$ cat config.mk
export PLATFORM = ihp-sg13g2
export DESIGN_NAME = hazard_controller_flat
export DESIGN_NICKNAME = d
export VERILOG_FILES = /design/src/rtl/hazard_controller_if.sv /design/src/rtl/hazard_controller.sv /design/src/flat_wrapper.sv
export SDC_FILE = /design/constraint.sdc
export NUM_CORES = 1
export LEC_CHECK = 0
export ABC_AREA = 1
export BUFFER_PORTS_ARGS = -buffer_cell sg13g2_buf_2
export CAP_MARGIN = 10
export CORE_AREA = 24 24 117 120
export CTS_CLUSTER_DIAMETER = 200
export DETAILED_ROUTE_END_ITERATION = 6
export DIE_AREA = 0 0 141 144
export GPL_TIMING_DRIVEN = 0
export PLACE_DENSITY = 0.76
export SYNTH_ARGS = -nofsm -noshare
export SYNTH_HDL_FRONTEND = slang
export SYNTH_SLANG_ARGS = --single-unit
$ cat constraint.sdc
create_clock -name clk -period 1.45 [get_ports clk]
set_input_delay 0.29 -clock clk [delete_from_list [all_inputs] [get_ports clk]]
set_output_delay 0.29 -clock clk [all_outputs]
set_load 0.02 [all_outputs]
$ cat src/rtl/hazard_controller_if.sv
// rtl/hazard_controller_if.sv - decode-stage hazard bundle between pipeline and hazard_controller
interface hazard_controller_if #(
  parameter int CNT_W = 16
);
  // Decode-stage instruction fields
  logic [4:0]       IF_ID_rs_field;
  logic [4:0]       IF_ID_rt_field;
  logic             IF_ID_Branch;
  logic             IF_ID_Jump;
  logic             Branch_taken;
  // Downstream stage state
  logic             ID_EX_MemRead;
  logic             ID_EX_RegWrite;
  logic [4:0]       ID_EX_wr_addr;
  logic             EX_MEM_MemRead;
  logic [4:0]       EX_MEM_wr_addr;
  // Sequencing controls back to the pipeline
  logic             Stall_EN;
  logic             PC_Hold;
  logic             IF_ID_Hold;
  logic             IF_ID_Flush;
  // Performance counters
  logic [CNT_W-1:0] stall_cycles;
  logic [CNT_W-1:0] flush_count;

  // Pipeline side: presents decode/EX/MEM state, consumes controls
  modport master (
    output IF_ID_rs_field, IF_ID_rt_field, IF_ID_Branch, IF_ID_Jump, Branch_taken,
    output ID_EX_MemRead, ID_EX_RegWrite, ID_EX_wr_addr, EX_MEM_MemRead, EX_MEM_wr_addr,
    input  Stall_EN, PC_Hold, IF_ID_Hold, IF_ID_Flush, stall_cycles, flush_count
  );

  // Controller side
  modport slave (
    input  IF_ID_rs_field, IF_ID_rt_field, IF_ID_Branch, IF_ID_Jump, Branch_taken,
    input  ID_EX_MemRead, ID_EX_RegWrite, ID_EX_wr_addr, EX_MEM_MemRead, EX_MEM_wr_addr,
    output Stall_EN, PC_Hold, IF_ID_Hold, IF_ID_Flush, stall_cycles, flush_count
  );
endinterface

$ cat src/rtl/hazard_controller.sv
// rtl/hazard_controller.sv - MIPS32 decode-stage stall/flush sequencer with saturating perf counters
module hazard_controller #(
  parameter int CNT_W = 16
) (
  input  logic                clk,
  input  logic                rst,
  hazard_controller_if.slave  hz
);

  typedef enum logic {
    RUN   = 1'b0,
    HOLD1 = 1'b1
  } state_t;

  localparam logic [CNT_W-1:0] CNT_MAX = '1;

  state_t           state_q, state_d;
  logic [CNT_W-1:0] stall_cnt_q, stall_cnt_d;
  logic [CNT_W-1:0] flush_cnt_q, flush_cnt_d;

  logic ex_match, mem_match;
  logic lu_haz, br_alu_haz, br_ld_haz, br_mem_haz, any_haz;
  logic stall, flush;

  // Register $0 is hardwired to zero, so it can never be a true dependency.
  function automatic logic addr_match(input logic [4:0] dst, input logic [4:0] src);
    return (dst != 5'd0) && (dst == src);
  endfunction

  assign ex_match  = addr_match(hz.ID_EX_wr_addr, hz.IF_ID_rs_field) |
                     addr_match(hz.ID_EX_wr_addr, hz.IF_ID_rt_field);
  assign mem_match = addr_match(hz.EX_MEM_wr_addr, hz.IF_ID_rs_field) |
                     addr_match(hz.EX_MEM_wr_addr, hz.IF_ID_rt_field);

  // Branches resolve in ID, so they need operands earlier than ordinary ALU users.
  assign lu_haz     = hz.ID_EX_MemRead & ex_match;
  assign br_alu_haz = hz.IF_ID_Branch & hz.ID_EX_RegWrite & ~hz.ID_EX_MemRead & ex_match;
  assign br_ld_haz  = hz.IF_ID_Branch & hz.ID_EX_MemRead & ex_match;
  assign br_mem_haz = hz.IF_ID_Branch & hz.EX_MEM_MemRead & mem_match;
  assign any_haz    = lu_haz | br_alu_haz | br_ld_haz | br_mem_haz;

  // State register; reset from any state lands in RUN so no stall leaks past reset
  always_ff @(posedge clk) begin
    if (rst) begin
      state_q <= RUN;
    end else begin
      state_q <= state_d;
    end
  end

  // Next state: only a branch waiting on a load needs the second bubble
  always_comb begin
    state_d = RUN;
    case (state_q)
      RUN:     state_d = br_ld_haz ? HOLD1 : RUN;
      HOLD1:   state_d = RUN;
      default: state_d = RUN;
    endcase
  end

  // Outputs: stall wins over flush because branch operands are not valid while stalling
  always_comb begin
    stall = 1'b0;
    flush = 1'b0;
    if (!rst) begin
      case (state_q)
        RUN:     stall = any_haz;
        HOLD1:   stall = 1'b1;
        default: stall = 1'b0;
      endcase
      flush = ~stall & (hz.IF_ID_Jump | (hz.IF_ID_Branch & hz.Branch_taken));
    end
  end

  assign hz.Stall_EN    = stall;
  assign hz.PC_Hold     = stall;
  assign hz.IF_ID_Hold  = stall;
  assign hz.IF_ID_Flush = flush;

  // Counter next-state: saturate at all-ones instead of wrapping
  always_comb begin
    stall_cnt_d = stall_cnt_q;
    flush_cnt_d = flush_cnt_q;
    if (stall && (stall_cnt_q != CNT_MAX)) begin
      stall_cnt_d = stall_cnt_q + 1'b1;
    end
    if (flush && (flush_cnt_q != CNT_MAX)) begin
      flush_cnt_d = flush_cnt_q + 1'b1;
    end
  end

  // Counter registers
  always_ff @(posedge clk) begin
    if (rst) begin
      stall_cnt_q <= '0;
      flush_cnt_q <= '0;
    end else begin
      stall_cnt_q <= stall_cnt_d;
      flush_cnt_q <= flush_cnt_d;
    end
  end

  // Counters read as zero for the whole reset cycle, not just after the edge
  assign hz.stall_cycles = rst ? '0 : stall_cnt_q;
  assign hz.flush_count  = rst ? '0 : flush_cnt_q;

endmodule

$ cat src/flat_wrapper.sv
// flat-port wrapper written by rule: the top's interface ports become plain ports
module hazard_controller_flat 
#(
  parameter int CNT_W = 16
)
  (clk, rst, hz_IF_ID_rs_field, hz_IF_ID_rt_field, hz_IF_ID_Branch, hz_IF_ID_Jump, hz_Branch_taken, hz_ID_EX_MemRead, hz_ID_EX_RegWrite, hz_ID_EX_wr_addr, hz_EX_MEM_MemRead, hz_EX_MEM_wr_addr, hz_Stall_EN, hz_PC_Hold, hz_IF_ID_Hold, hz_IF_ID_Flush, hz_stall_cycles, hz_flush_count);
  hazard_controller_if #(.CNT_W(CNT_W)) hz_i ();
  input  logic clk;
  input  logic rst;
  input wire logic [$bits(hz_i.IF_ID_rs_field)-1:0] hz_IF_ID_rs_field;
  input wire logic [$bits(hz_i.IF_ID_rt_field)-1:0] hz_IF_ID_rt_field;
  input wire logic [$bits(hz_i.IF_ID_Branch)-1:0] hz_IF_ID_Branch;
  input wire logic [$bits(hz_i.IF_ID_Jump)-1:0] hz_IF_ID_Jump;
  input wire logic [$bits(hz_i.Branch_taken)-1:0] hz_Branch_taken;
  input wire logic [$bits(hz_i.ID_EX_MemRead)-1:0] hz_ID_EX_MemRead;
  input wire logic [$bits(hz_i.ID_EX_RegWrite)-1:0] hz_ID_EX_RegWrite;
  input wire logic [$bits(hz_i.ID_EX_wr_addr)-1:0] hz_ID_EX_wr_addr;
  input wire logic [$bits(hz_i.EX_MEM_MemRead)-1:0] hz_EX_MEM_MemRead;
  input wire logic [$bits(hz_i.EX_MEM_wr_addr)-1:0] hz_EX_MEM_wr_addr;
  output wire logic [$bits(hz_i.Stall_EN)-1:0] hz_Stall_EN;
  output wire logic [$bits(hz_i.PC_Hold)-1:0] hz_PC_Hold;
  output wire logic [$bits(hz_i.IF_ID_Hold)-1:0] hz_IF_ID_Hold;
  output wire logic [$bits(hz_i.IF_ID_Flush)-1:0] hz_IF_ID_Flush;
  output wire logic [$bits(hz_i.stall_cycles)-1:0] hz_stall_cycles;
  output wire logic [$bits(hz_i.flush_count)-1:0] hz_flush_count;
  assign hz_i.IF_ID_rs_field = hz_IF_ID_rs_field;
  assign hz_i.IF_ID_rt_field = hz_IF_ID_rt_field;
  assign hz_i.IF_ID_Branch = hz_IF_ID_Branch;
  assign hz_i.IF_ID_Jump = hz_IF_ID_Jump;
  assign hz_i.Branch_taken = hz_Branch_taken;
  assign hz_i.ID_EX_MemRead = hz_ID_EX_MemRead;
  assign hz_i.ID_EX_RegWrite = hz_ID_EX_RegWrite;
  assign hz_i.ID_EX_wr_addr = hz_ID_EX_wr_addr;
  assign hz_i.EX_MEM_MemRead = hz_EX_MEM_MemRead;
  assign hz_i.EX_MEM_wr_addr = hz_EX_MEM_wr_addr;
  assign hz_Stall_EN = hz_i.Stall_EN;
  assign hz_PC_Hold = hz_i.PC_Hold;
  assign hz_IF_ID_Hold = hz_i.IF_ID_Hold;
  assign hz_IF_ID_Flush = hz_i.IF_ID_Flush;
  assign hz_stall_cycles = hz_i.stall_cycles;
  assign hz_flush_count = hz_i.flush_count;
  hazard_controller #(.CNT_W(CNT_W)) u_core (.clk(clk), .rst(rst), .hz(hz_i));
endmodule
$ cat ihp-sg13g2_excerpts/config.mk
# From ihp-sg13g2/config.mk (excerpt)
# A value set with ?= is a default, which the design's own settings replace.
export DONT_USE_CELLS += \
sg13g2_lgcp_1 \
sg13g2_sighold \
sg13g2_slgcp_1 \
sg13g2_dfrbp_2
export IO_PLACER_V ?= Metal2
export IO_PLACER_H ?= Metal3
export CORE_MARGIN ?= 17.5
export PLACE_DENSITY ?= 0.65
export MIN_ROUTING_LAYER    ?= Metal2
export MAX_ROUTING_LAYER    ?= Metal5
$ cat ihp-sg13g2_excerpts/tech.lef
# From ihp-sg13g2/lef/sg13g2_tech.lef (excerpt)
LAYER Metal1
  TYPE ROUTING ;
  DIRECTION HORIZONTAL ;
  PITCH 0.42 ;
  WIDTH 0.16 ;
END Metal1
LAYER Metal2
  TYPE ROUTING ;
  DIRECTION VERTICAL ;
  PITCH 0.48 ;
  WIDTH 0.20 ;
END Metal2
LAYER Metal3
  TYPE ROUTING ;
  DIRECTION HORIZONTAL ;
  PITCH 0.42 ;
  WIDTH 0.20 ;
END Metal3
LAYER Metal4
  TYPE ROUTING ;
  DIRECTION VERTICAL ;
  PITCH 0.48 ;
  WIDTH 0.20 ;
END Metal4
LAYER Metal5
  TYPE ROUTING ;
  DIRECTION HORIZONTAL ;
  PITCH 0.42 ;
  WIDTH 0.20 ;
END Metal5
# From ihp-sg13g2/lef/sg13g2_stdcell.lef (excerpt)
SITE CoreSite
  CLASS CORE ;
  SIZE 0.48 BY 3.78 ;
END CoreSite
$ cat ihp-sg13g2_excerpts/setRC.tcl
# From ihp-sg13g2/setRC.tcl (excerpt)
# kohm/um and pF/um, for estimates until the routed wires are extracted.
set_layer_rc -layer Metal2 -resistance 2.53519E-03 -capacitance 1.69121E-04
set_layer_rc -layer Metal3 -resistance 1.54329E-03 -capacitance 1.82832E-04
set_layer_rc -layer Metal4 -resistance 6.31424E-04 -capacitance 1.66454E-04
set_layer_rc -layer Metal5 -resistance 6.84051E-04 -capacitance 8.57431E-05
set_wire_rc -signal -resistance 2.07259E-03 -capacitance 1.73072E-04
set_wire_rc -clock -resistance 2.48603E-03 -capacitance 1.44812E-04
$ cat ihp-sg13g2_excerpts/cells.lib
/* Excerpt of the cell library that the flow read, with its values unchanged. It holds, for a
   selection of cell families, the type with the most instances after synthesis of the first run. It
   also covers part of the worst setup path after layout of the first run. Some of that path's arcs
   have their delay table, with only the index points near the path's slews and loads. The other
   tables are samples, cut to their first index points. Everything else is left out. */
/* ihp-sg13g2/lib/sg13g2_stdcell_typ_1p20V_25C.lib */
library (sg13g2_stdcell_typ_1p20V_25C) {
  delay_model : table_lookup;
  capacitive_load_unit (1,pf);
  leakage_power_unit : "1pW";
  time_unit : "1ns";
  voltage_unit : "1V";
  nom_temperature : 25;
  nom_voltage : 1.2;
  operating_conditions (sg13g2_stdcell_typ_1p20V_25C) {
    process : 1;
    temperature : 25;
    voltage : 1.2;
  }
  power_lut_template (POWER_7x7ds1) {
    variable_1 : input_transition_time;
    variable_2 : total_output_net_capacitance;
  }
  lu_table_template (TIMING_DELAY_7x7ds1) {
    variable_1 : input_net_transition;
    variable_2 : total_output_net_capacitance;
  }
  power_lut_template (passive_POWER_7x1ds1) {
    variable_1 : input_transition_time;
  }
  cell (sg13g2_buf_16) {
    area : 45.36;
    pin (X) {
      direction : "output";
      function : "A";
      timing () {
        related_pin : "A";
        timing_sense : positive_unate;
        timing_type : combinational;
        cell_fall (TIMING_DELAY_7x7ds1) {
          index_1 ("0.0186, 0.0966, 0.174");
          index_2 ("0.001, 0.3744");
          values ( \
            "0.0631229, 0.12956", \
            "0.100157, 0.167888", \
            "0.124746, 0.194519" \
          );
        }
      }
    }
    pin (A) {
      direction : "input";
      capacitance : 0.0170499;
      rise_capacitance : 0.0173358;
      fall_capacitance : 0.016764;
    }
  }
  cell (sg13g2_buf_4) {
    area : 14.5152;
    pin (X) {
      direction : "output";
      function : "A";
      timing () {
        related_pin : "A";
        timing_sense : positive_unate;
        timing_type : combinational;
        cell_fall (TIMING_DELAY_7x7ds1) {
          index_1 ("0.0186, 0.0966");
          index_2 ("0.001, 0.0936, 0.156");
          values ( \
            "0.0624446, 0.126646, 0.162059", \
            "0.0998451, 0.165055, 0.200625" \
          );
        }
      }
    }
    pin (A) {
      direction : "input";
      capacitance : 0.00370215;
      rise_capacitance : 0.0038592;
      fall_capacitance : 0.00354511;
    }
  }
  cell (sg13g2_dfrbpq_1) {
    area : 48.9888;
    cell_leakage_power : 510.516;
    pin (Q) {
      direction : "output";
      function : "IQ";
    }
    pin (CLK) {
      direction : "input";
      capacitance : 0.00276968;
      rise_capacitance : 0.00296935;
      fall_capacitance : 0.00253673;
      internal_power () {
        rise_power (passive_POWER_7x1ds1) {
          index_1 ("0.0186, 0.0966");
          values ( \
            "0.0110468, 0.0106605" \
          );
        }
      }
    }
    pin (D) {
      direction : "input";
      capacitance : 0.00141962;
      rise_capacitance : 0.00140953;
      fall_capacitance : 0.00142972;
    }
    pin (RESET_B) {
      direction : "input";
      capacitance : 0.00508666;
      rise_capacitance : 0.00509659;
      fall_capacitance : 0.00507838;
    }
    ff (IQ,IQN) {
      clear : "RESET_B'";
      clocked_on : "CLK";
      next_state : "D";
    }
  }
  cell (sg13g2_dfrbpq_2) {
    area : 50.8032;
    pin (Q) {
      direction : "output";
      function : "IQ";
      timing () {
        related_pin : "CLK";
        timing_sense : non_unate;
        timing_type : rising_edge;
        cell_rise (TIMING_DELAY_7x7ds1) {
          index_1 ("0.0186, 0.0966");
          index_2 ("0.001, 0.0468, 0.078");
          values ( \
            "0.167479, 0.239245, 0.282804", \
            "0.205028, 0.276785, 0.320311" \
          );
        }
      }
    }
    pin (CLK) {
      direction : "input";
      capacitance : 0.00277906;
      rise_capacitance : 0.00297907;
      fall_capacitance : 0.00254571;
    }
    pin (D) {
      direction : "input";
      capacitance : 0.00142328;
      rise_capacitance : 0.00141333;
      fall_capacitance : 0.00143324;
    }
    pin (RESET_B) {
      direction : "input";
      capacitance : 0.00513072;
      rise_capacitance : 0.00514108;
      fall_capacitance : 0.00512209;
    }
    ff (IQ,IQN) {
      clear : "RESET_B'";
      clocked_on : "CLK";
      next_state : "D";
    }
  }
  cell (sg13g2_inv_1) {
    area : 5.4432;
    cell_leakage_power : 63.0032;
    pin (Y) {
      direction : "output";
      function : "!(A)";
    }
    pin (A) {
      direction : "input";
      capacitance : 0.00286745;
      rise_capacitance : 0.0029192;
      fall_capacitance : 0.00281571;
    }
  }
  cell (sg13g2_nand2_1) {
    area : 7.2576;
    cell_leakage_power : 81.2456;
    pin (Y) {
      direction : "output";
      function : "!(A*B)";
      internal_power () {
        related_pin : "B";
        rise_power (POWER_7x7ds1) {
          index_1 ("0.0186, 0.0966, 0.174");
          index_2 ("0.001, 0.0234");
          values ( \
            "0.00191815, 0.00206323", \
            "0.00176814, 0.00192937", \
            "0.00188254, 0.00186873" \
          );
        }
      }
    }
    pin (A) {
      direction : "input";
      capacitance : 0.00288593;
      rise_capacitance : 0.00292764;
      fall_capacitance : 0.00284422;
    }
    pin (B) {
      direction : "input";
      capacitance : 0.00297812;
      rise_capacitance : 0.00309603;
      fall_capacitance : 0.0028602;
    }
  }
  cell (sg13g2_nand4_1) {
    area : 10.8864;
    pin (Y) {
      direction : "output";
      function : "!(A*B*C*D)";
      timing () {
        related_pin : "A";
        timing_sense : negative_unate;
        timing_type : combinational;
        cell_fall (TIMING_DELAY_7x7ds1) {
          index_1 ("0.0186, 0.0966, 0.174, 0.3294");
          index_2 ("0.001, 0.0234, 0.039");
          values ( \
            "0.0571422, 0.23621, 0.358715", \
            "0.0832838, 0.269501, 0.392465", \
            "0.101703, 0.302745, 0.426483", \
            "0.128065, 0.362824, 0.492718" \
          );
        }
      }
    }
    pin (A) {
      direction : "input";
      capacitance : 0.00287103;
      rise_capacitance : 0.00290247;
      fall_capacitance : 0.00283958;
    }
    pin (B) {
      direction : "input";
      capacitance : 0.00301034;
      rise_capacitance : 0.00310698;
      fall_capacitance : 0.00291369;
    }
    pin (C) {
      direction : "input";
      capacitance : 0.00302907;
      rise_capacitance : 0.00313842;
      fall_capacitance : 0.00291972;
    }
    pin (D) {
      direction : "input";
      capacitance : 0.00299934;
      rise_capacitance : 0.00312127;
      fall_capacitance : 0.00287742;
    }
  }
  cell (sg13g2_nor2_1) {
    area : 7.2576;
    cell_leakage_power : 82.9235;
    pin (Y) {
      direction : "output";
      function : "!(A+B)";
    }
    pin (A) {
      direction : "input";
      capacitance : 0.00304068;
      rise_capacitance : 0.00301218;
      fall_capacitance : 0.00306918;
    }
    pin (B) {
      direction : "input";
      capacitance : 0.00291906;
      rise_capacitance : 0.00299277;
      fall_capacitance : 0.00284534;
    }
  }
  cell (sg13g2_nor2_2) {
    area : 10.8864;
    pin (Y) {
      direction : "output";
      function : "!(A+B)";
      timing () {
        related_pin : "B";
        timing_sense : negative_unate;
        timing_type : combinational;
        cell_rise (TIMING_DELAY_7x7ds1) {
          index_1 ("0.0186, 0.0966, 0.174");
          index_2 ("0.001, 0.0234, 0.039");
          values ( \
            "0.0310609, 0.0993172, 0.144975", \
            "0.0515849, 0.133242, 0.179925", \
            "0.062146, 0.161613, 0.212425" \
          );
        }
      }
    }
    pin (A) {
      direction : "input";
      capacitance : 0.00580332;
      rise_capacitance : 0.0057576;
      fall_capacitance : 0.00584904;
    }
    pin (B) {
      direction : "input";
      capacitance : 0.00560432;
      rise_capacitance : 0.00575112;
      fall_capacitance : 0.00545751;
    }
  }
  cell (sg13g2_nor3_2) {
    area : 16.3296;
    pin (Y) {
      direction : "output";
      function : "!(A+B+C)";
      timing () {
        related_pin : "C";
        timing_sense : negative_unate;
        timing_type : combinational;
        cell_rise (TIMING_DELAY_7x7ds1) {
          index_1 ("0.0186, 0.0966, 0.174, 0.3294");
          index_2 ("0.001, 0.0468");
          values ( \
            "0.0462979, 0.253526", \
            "0.0695274, 0.282839", \
            "0.0837911, 0.313448", \
            "0.103388, 0.372808" \
          );
        }
      }
    }
    pin (A) {
      direction : "input";
      capacitance : 0.00575969;
      rise_capacitance : 0.00569391;
      fall_capacitance : 0.00582547;
    }
    pin (B) {
      direction : "input";
      capacitance : 0.0057518;
      rise_capacitance : 0.00575015;
      fall_capacitance : 0.00575344;
    }
    pin (C) {
      direction : "input";
      capacitance : 0.00557185;
      rise_capacitance : 0.00574315;
      fall_capacitance : 0.00540054;
    }
  }
}
; Use of the excerpt's cells after synthesis of the first run
[synth_cells_by_type]
columns = lib_cell, n, total_area_um2
row1 = nand2_1, 55, 399.2
row2 = nor2_1, 51, 370.1
row3 = dfrbpq_1, 33, 1616.6
row4 = inv_1, 33, 179.6
row5 = nand4_1, 7, 76.2
row6 = nor2_2, 5, 54.4
row7 = nor3_2, 4, 65.3
row8 = buf_4, 2, 29.0
row9 = buf_16, 1, 45.4
row10 = types not in the excerpt (19), 122, 1299.0
row11 = all cells, 313, 4134.9

; Worst setup path after layout of the first run, arc by arc
; With extracted wires. A load is pins plus wire; the timer also models wire resistance, so a delay can differ from the table's value at that load.
[layout_launch]
kind = reg-to-reg
launch_clk_at_ns = 0.2195
[layout_path_arcs]
columns = lib_cell, arc, edges, wire_delay_in_ns, in_slew_ns, load_pF, arc_delay_ns
row1 = dfrbpq_2, CLK->Q, rise->rise, 0.0000, 0.0409, 0.0129, 0.1968
row2 = nand2_2, B->Y, rise->fall, 0.0002, 0.0397, 0.0151, 0.0717
row3 = nor3_2, C->Y, fall->rise, 0.0003, 0.0583, 0.0088, 0.0941
row4 = nand4_1, A->Y, rise->fall, 0.0001, 0.0937, 0.0034, 0.1022
row5 = buf_2, A->X, fall->fall, 0.0000, 0.0845, 0.0141, 0.1094
row6 = nor3_2, C->Y, fall->rise, 0.0004, 0.0353, 0.0142, 0.1114
row7 = nand4_1, A->Y, rise->fall, 0.0003, 0.1223, 0.0125, 0.1872
row8 = nor3_2, C->Y, fall->rise, 0.0002, 0.1748, 0.0062, 0.1102
row9 = nand3_1, A->Y, rise->fall, 0.0000, 0.0968, 0.0068, 0.1074
row10 = buf_4, A->X, fall->fall, 0.0001, 0.0876, 0.0374, 0.1209
row11 = buf_16, A->X, fall->fall, 0.0005, 0.0434, 0.0346, 0.0808
row12 = buf_16, A->X, fall->fall, 0.0006, 0.0230, 0.0537, 0.0744
row13 = nand3_1, A->Y, fall->rise, 0.0003, 0.0255, 0.0045, 0.0379
row14 = nand2_1, A->Y, rise->fall, 0.0000, 0.0452, 0.0112, 0.0837
row15 = nor2_2, B->Y, fall->rise, 0.0002, 0.0767, 0.0061, 0.0642
[layout_capture]
arrival_time_ns = 1.7749
t_required_ns = 1.5503
setup_slack_ns = -0.2246

==> results.yml, run 1 <==
pwr:
  p_switching_uw: 407
  seqPwrFrac_pct: 62.2
  comb_power_share_pct: 13.5
  p_int_uw: 1630
  pwr_density_cell_nw_per_um2: 323
  pwr-share-clk_pct: 24.4
  p_leak_uw: 0.180
  ir_worst_vdd_uv: 8000
  swShare_pct: 20.0
cells_and_area:
  insertedDiodeCount: 0
  num-fill-cells: 373
  num-nets-final: 520
  final_layout_size_suffix_gt1_share_pct: 38.0
  area_growth_syn_to_layout_pct: 52.1
  layout_commonest_cell: "buf_2"
  finish.utilization_pct: 74.8
  mostFrequentLayoutCells: "buf_2, buf_1, nor2_1"
timing:
  rsz0062_at_grt: "yes"
  layout_min_cycle_time_ns: 1.67
  tns_ns: -5.14
  hold_violations: 0
  tightest_slew_ns: 0.231
  max_slew_margin_pct: 90.8
  setup_slack_ns: -0.225
  max_freq_mhz: 597
  setup_viol: 33
  drv_fanout: 0
  skew_ns: 0.00525
  drv_slew: 0
  post-route-period-util_pct: 115
routing:
  drtAntennaViolNets: 0
  vias: 2590
  avgRoutedWirePerCell_um: 22.7
  remaining_drc_errors: 0
  drt-vias-per-instance: 5.21
  dr.pass1.iters: 4
  drt-total-wl_um: 11300
  first_iter_violations: 170
worst_setup_path:
  crit_chain: "nand2_2, nor3_2, nand4_1, buf_2, nor3_2, nand4_1, nor3_2, nand3_1, buf_4, buf_16, buf_16, nand3_1, nand2_1, nor2_2"
  crit_buf_inv: 4
  crit_path_end_kind: "flip-flop"
  path_common_cell: "nor3_2"
  slowest_delay_ns: 0.20
  crit_family: "simple AND/OR/NAND/NOR gates"
  start_kind: "flip-flop"
  critPathSlowestCell: "dfrbpq_2"
  cp.required_ns: 1.55
  worstSetupPathType: "reg2reg"
  critPathArrivalTime_ns: 1.77
  cp_max_fo: 8
clock_tree:
  h-tree-depth: 3
  cts_tree: "built"
  cts_sinks: 33
  clock_latency_ns: 0.22
  cts_max_path_buffers: 2
  postCtsHoldBufs: 0
  cts_root_buffer: "buf_4"
  clk_pin_slew_ns: 0.05
  cts_buffers: 9
synth:
  yosysTopAreaCellShare_pct: 39.1
  syn_area_per_cell_sq_um: 13.2
  synth-main-ff-cell: "dfrbpq_1"
  ys_ff_latch: 33
  netlist_top_cells_area: "dfrbpq_1, nand2_1, nor2_1"
  ys_types: 28
  synth_warnings: 1
  seq_area_frac_synth_pct: 39.1
  synth_cells: 313
  synthesis.area_sq_um: 4140
  netlist.top_cell.by_area: "dfrbpq_1"
die:
  tap_cells: 0
  ioPinCount: 64
  die_h_um: 144
  floorplan.initialDensity_pct: 49.2
  die-area_sq_um: 20300
  die_w_um: 141
  coreArea_sq_um: 8400
  row_count: 24
run_status:
  violations: "negative setup slack"
  outcome: "finished with violations"
placement:
  dp_hpwl_um: 7750
  post-place-ws_ns: -0.557
  routabilityCongestion: 0.488
  io_buffers: 62
grt:
  grt_pass1_vias: 2575
  grt_max_degree: 9
  antenna_found_initial: 0
  track_usage_pct: 7.42
  grt_pass1_wl_um: 16900
  grt-ovfl-total: 0
hold_path:
  worstHoldPathType: "in2reg"
flow_run:
  drv_cap: 0
[timing repair]
action | 4_1_cts | 5_1_grt
setup buffers | 68 | 12
gates resized for setup | 63 | 36
setup endpoints to repair | 57 | 53
pin swaps | 25 | 15
[flip-flops by register name, indices dropped and copies added, names as in the netlist]
register and count:
u_core.state_q 1, u_core.flush_cnt_q 16, u_core.stall_cnt_q 16
[through the flow]
step                area (sq um)  power [uW]  cells  hold slack (ns)
floorplan                   4430        1400    345            0.234
global placement            5000        1460    407            0.248
detailed placement          5070        1480    418            0.251
CTS                         6100        2010    495            0.224
global route                6290        2110    497            0.236
finish                      6290        2030    497            0.240
[layer usage]
metal   share of wire (%)  wire length (um)  track usage (%)
Metal5                  0                 0                0
Metal4                5.5               615           0.0442
Metal3                 37              4140             10.1
Metal2                 58              6520             20.7
[final timing paths]
check	end	cells past startpoint	from	slack (ns)
setup / recovery	u_core.stall_cnt_q[8]	14	u_core.stall_cnt_q[1]	-0.22
hold / removal	u_core.state_q	3	hz_ID_EX_MemRead	0.24
setup reg to reg	u_core.stall_cnt_q[8]	14	u_core.stall_cnt_q[1]	-0.22
hold reg to reg	u_core.state_q	1	u_core.state_q	0.27
[worst reg2reg max path, stage by stage (launching register included)]
cell and delay (ns):
dfrbpq_2 0.20, nand2_2 0.07, nor3_2 0.09, nand4_1 0.10
buf_2 0.11, nor3_2 0.11, nand4_1 0.19, nor3_2 0.11
nand3_1 0.11, buf_4 0.12, buf_16 0.08, buf_16 0.07
nand3_1 0.04, nand2_1 0.08, nor2_2 0.06
[synth_stat cells (all sizes together), types with 6 or more instances]
master	number
nand2	62
nor2	56
inv	36
dfrbpq	33
a21oi	25
xnor2	23
nand3	17
nor2b	14
buf	12
nor3	10
nand4	7
xor2	6
[logic make-up (layout without fill, tap and decap cells)]
logic type	Yosys count	in the layout	share of synthesized area (%)
DFF	33	33	39.1
xor gates and xnor gates	29	29	10.2
other	1	33	0.176
and+or+nand+nor	172	172	34.8
AOI/OAI and AO/OA	30	30	7.55
buffers and inverters	48	200	8.25
[area by class of cell]
| cell class | instances | area [sq um] | share of cell area, % |
|---|---|---|---|
| Clock buffer | 9 | 131 | 2.08 |
| Clock inverter | 7 | 38.1 | 0.606 |
| Buffer | 11 | 181 | 2.88 |
| Tie cell | 33 | 240 | 3.81 |
| Timing Repair Buffer | 137 | 1450 | 23.1 |
| Sequential cell | 33 | 1630 | 25.8 |
| Inverter | 36 | 214 | 3.40 |
| Multi-Input combinational cell | 231 | 2410 | 38.3 |
[power by group through the flow]
stage	Clock [uW]	Combinational, uW	Sequential (uW)
3_3_place_gp	0	182	1280
3_5_place_dp	0	194	1280
2_1_floorplan	0	116	1280
6_report	496	274	1260
5_1_grt	549	299	1260
4_1_cts	501	252	1260
(Power assumes the default switching activity.)
==> run 2: changes to the inputs <==
--- a/config.mk
+++ b/config.mk
@@ -8,11 +8,12 @@
 export ABC_AREA = 1
 export BUFFER_PORTS_ARGS = -buffer_cell sg13g2_buf_2
 export CAP_MARGIN = 10
-export CORE_AREA = 24 24 117 120
+export CORE_AREA = 35 35 128 131
 export CTS_CLUSTER_DIAMETER = 200
 export DETAILED_ROUTE_END_ITERATION = 6
-export DIE_AREA = 0 0 141 144
+export DIE_AREA = 0 0 163 166
 export GPL_TIMING_DRIVEN = 0
+export MAX_ROUTING_LAYER = Metal4
 export PLACE_DENSITY = 0.76
 export SYNTH_ARGS = -nofsm -noshare
 export SYNTH_HDL_FRONTEND = slang
==> results.yml, run 2 (synthesis results as in run 1) <==
timing:
  drv_fanout: 0
  setup_viol: 35
  tightest_slew_ns: 0.215
  tns_ns: -5.99
  hold_violations: 0
  drv_slew: 0
  setup_slack_ns: -0.254
  skew_ns: 0.00585
  max_freq_mhz: 587
  timing.hold.ws_ns: 0.251
  layout_min_cycle_time_ns: 1.70
  post-route-period-util_pct: 118
  rsz0062_at_grt: "yes"
  max_slew_margin_pct: 91.4
routing:
  drt-vias-per-instance: 5.20
  remaining_drc_errors: 0
  dr.pass1.iters: 4
  drt-total-wl_um: 12000
  vias: 2532
  avgRoutedWirePerCell_um: 24.6
  drtAntennaViolNets: 0
  first_iter_violations: 148
cells_and_area:
  area_growth_syn_to_layout_pct: 49.3
  mostFrequentLayoutCells: "buf_2, buf_1, nor2_1"
  num-nets-final: 510
  top_regs: "u_core.flush_cnt_q (16), u_core.stall_cnt_q (16), u_core.state_q (1)"
  layout_commonest_cell: "buf_2"
  num-fill-cells: 398
  insertedDiodeCount: 0
  final_layout_size_suffix_gt1_share_pct: 37.4
  finish.utilization_pct: 73.5
die:
  die_w_um: 163
  ioPinCount: 64
  tap_cells: 0
  die_h_um: 166
  coreArea_sq_um: 8400
  die-area_sq_um: 27100
  row_count: 24
  floorplan.initialDensity_pct: 49.2
grt:
  grt_max_degree: 9
  grt_pass1_vias: 2542
  grt_util_metal2_pct: 16.3
  antenna_found_initial: 0
  grt-ovfl-total: 0
  use_metal4_pct: 0.0960
  grt_util_metal3_pct: 8.20
  grt_pass1_wl_um: 18000
  track_usage_pct: 8.21
  busiest_layer: "Metal2"
clock_tree:
  h-tree-depth: 3
  clock_latency_ns: 0.23
  cts_max_path_buffers: 2
  cts_buffers: 9
  cts_root_buffer: "buf_4"
  clk_pin_slew_ns: 0.04
  cts_tree: "built"
  cts_sinks: 33
worst_setup_path:
  critPathSlowestCell: "dfrbpq_2"
  cp_max_fo: 8
  crit_path_end_kind: "flip-flop"
  path_common_cell: "nand2_2"
  crit_chain: "nand2_2, nor2_2, buf_1, nand2_2, nor2_2, nand2_2, nor2_2, nand2_2, nor2_2, nand4_1, nor3_2, nand2_2, buf_8, buf_16, nand3_1, nand2_1, nor2b_1"
  slowest_delay_ns: 0.20
  critPathArrivalTime_ns: 1.82
  worstSetupPathType: "reg2reg"
  start_kind: "flip-flop"
  cp.required_ns: 1.56
flow_run:
  drv_cap: 0
pwr:
  p_leak_uw: 0.182
  finalPower_uw: 2030
  pwr_density_cell_nw_per_um2: 328
  ir_worst_vdd_uv: 3040
run_status:
  violations: "negative setup slack"
  outcome: "finished with violations"
hold_path:
  worstHoldPathType: "in2reg"
placement:
  io_buffers: 62
  routabilityCongestion: 0.630
  dp_hpwl_um: 8530
==> run 2: stage by stage <==
step | cell area (sq um) | instances | setup WS (ns)
4_1_cts | 5990 | 488 | -0.238
5_1_grt | 6170 | 487 | -0.369
3_3_place_gp | 5000 | 407 | -0.321
2_1_floorplan | 4430 | 345 | -0.0490
3_5_place_dp | 5070 | 418 | -0.506
6_report | 6170 | 487 | -0.254
==> run 2: report_power, final <==
part,internal [uW],switching (uW)
registers,1250,9.84
logic,127,143
clock network,242,249
total,1620,401
==> run 2: cell type report <==
class / instances / area [sq um] / area share, %
tie: 33 / 240 / 3.88
clock buffer: 9 / 131 / 2.12
sequential: 33 / 1630 / 26.3
buffer: 12 / 191 / 3.09
multi-input combinational: 231 / 2370 / 38.4
timing repair buffer: 126 / 1370 / 22.1
inverter: 36 / 212 / 3.44
clock inverter: 7 / 38.1 / 0.617
==> run 2: routing by layer <==
metal / wire length [um] / part of all wire [%]
Metal4: 538 / 4.5
Metal3: 4490 / 38
Metal2: 6940 / 58
Metal5: 0 / 0
==> run 2: final timing paths <==
check,from,end,slack (ns),cells after the start
max reg2reg,u_core.flush_cnt_q[0],u_core.flush_cnt_q[6],-0.25,17
min,hz_ID_EX_MemRead,u_core.state_q,0.25,3
min reg2reg,u_core.state_q,u_core.state_q,0.25,1
max,u_core.flush_cnt_q[0],u_core.flush_cnt_q[6],-0.25,17
==> run 2: timing repair <==
action | CTS | global route
setup endpoints to repair | 57 | 49
setup buffers | 54 | 11
hold buffers | 0 | 0
resized for setup | 52 | 38
cloned | 0 | 0
pin swaps | 19 | 24
==> run 2: worst max-delay path, delay by kind of cell (launching register included) <==
family | cells | cell delay, ns
simple gates | 14 | 1.12
flops | 1 | 0.20
buf+inv | 3 | 0.27
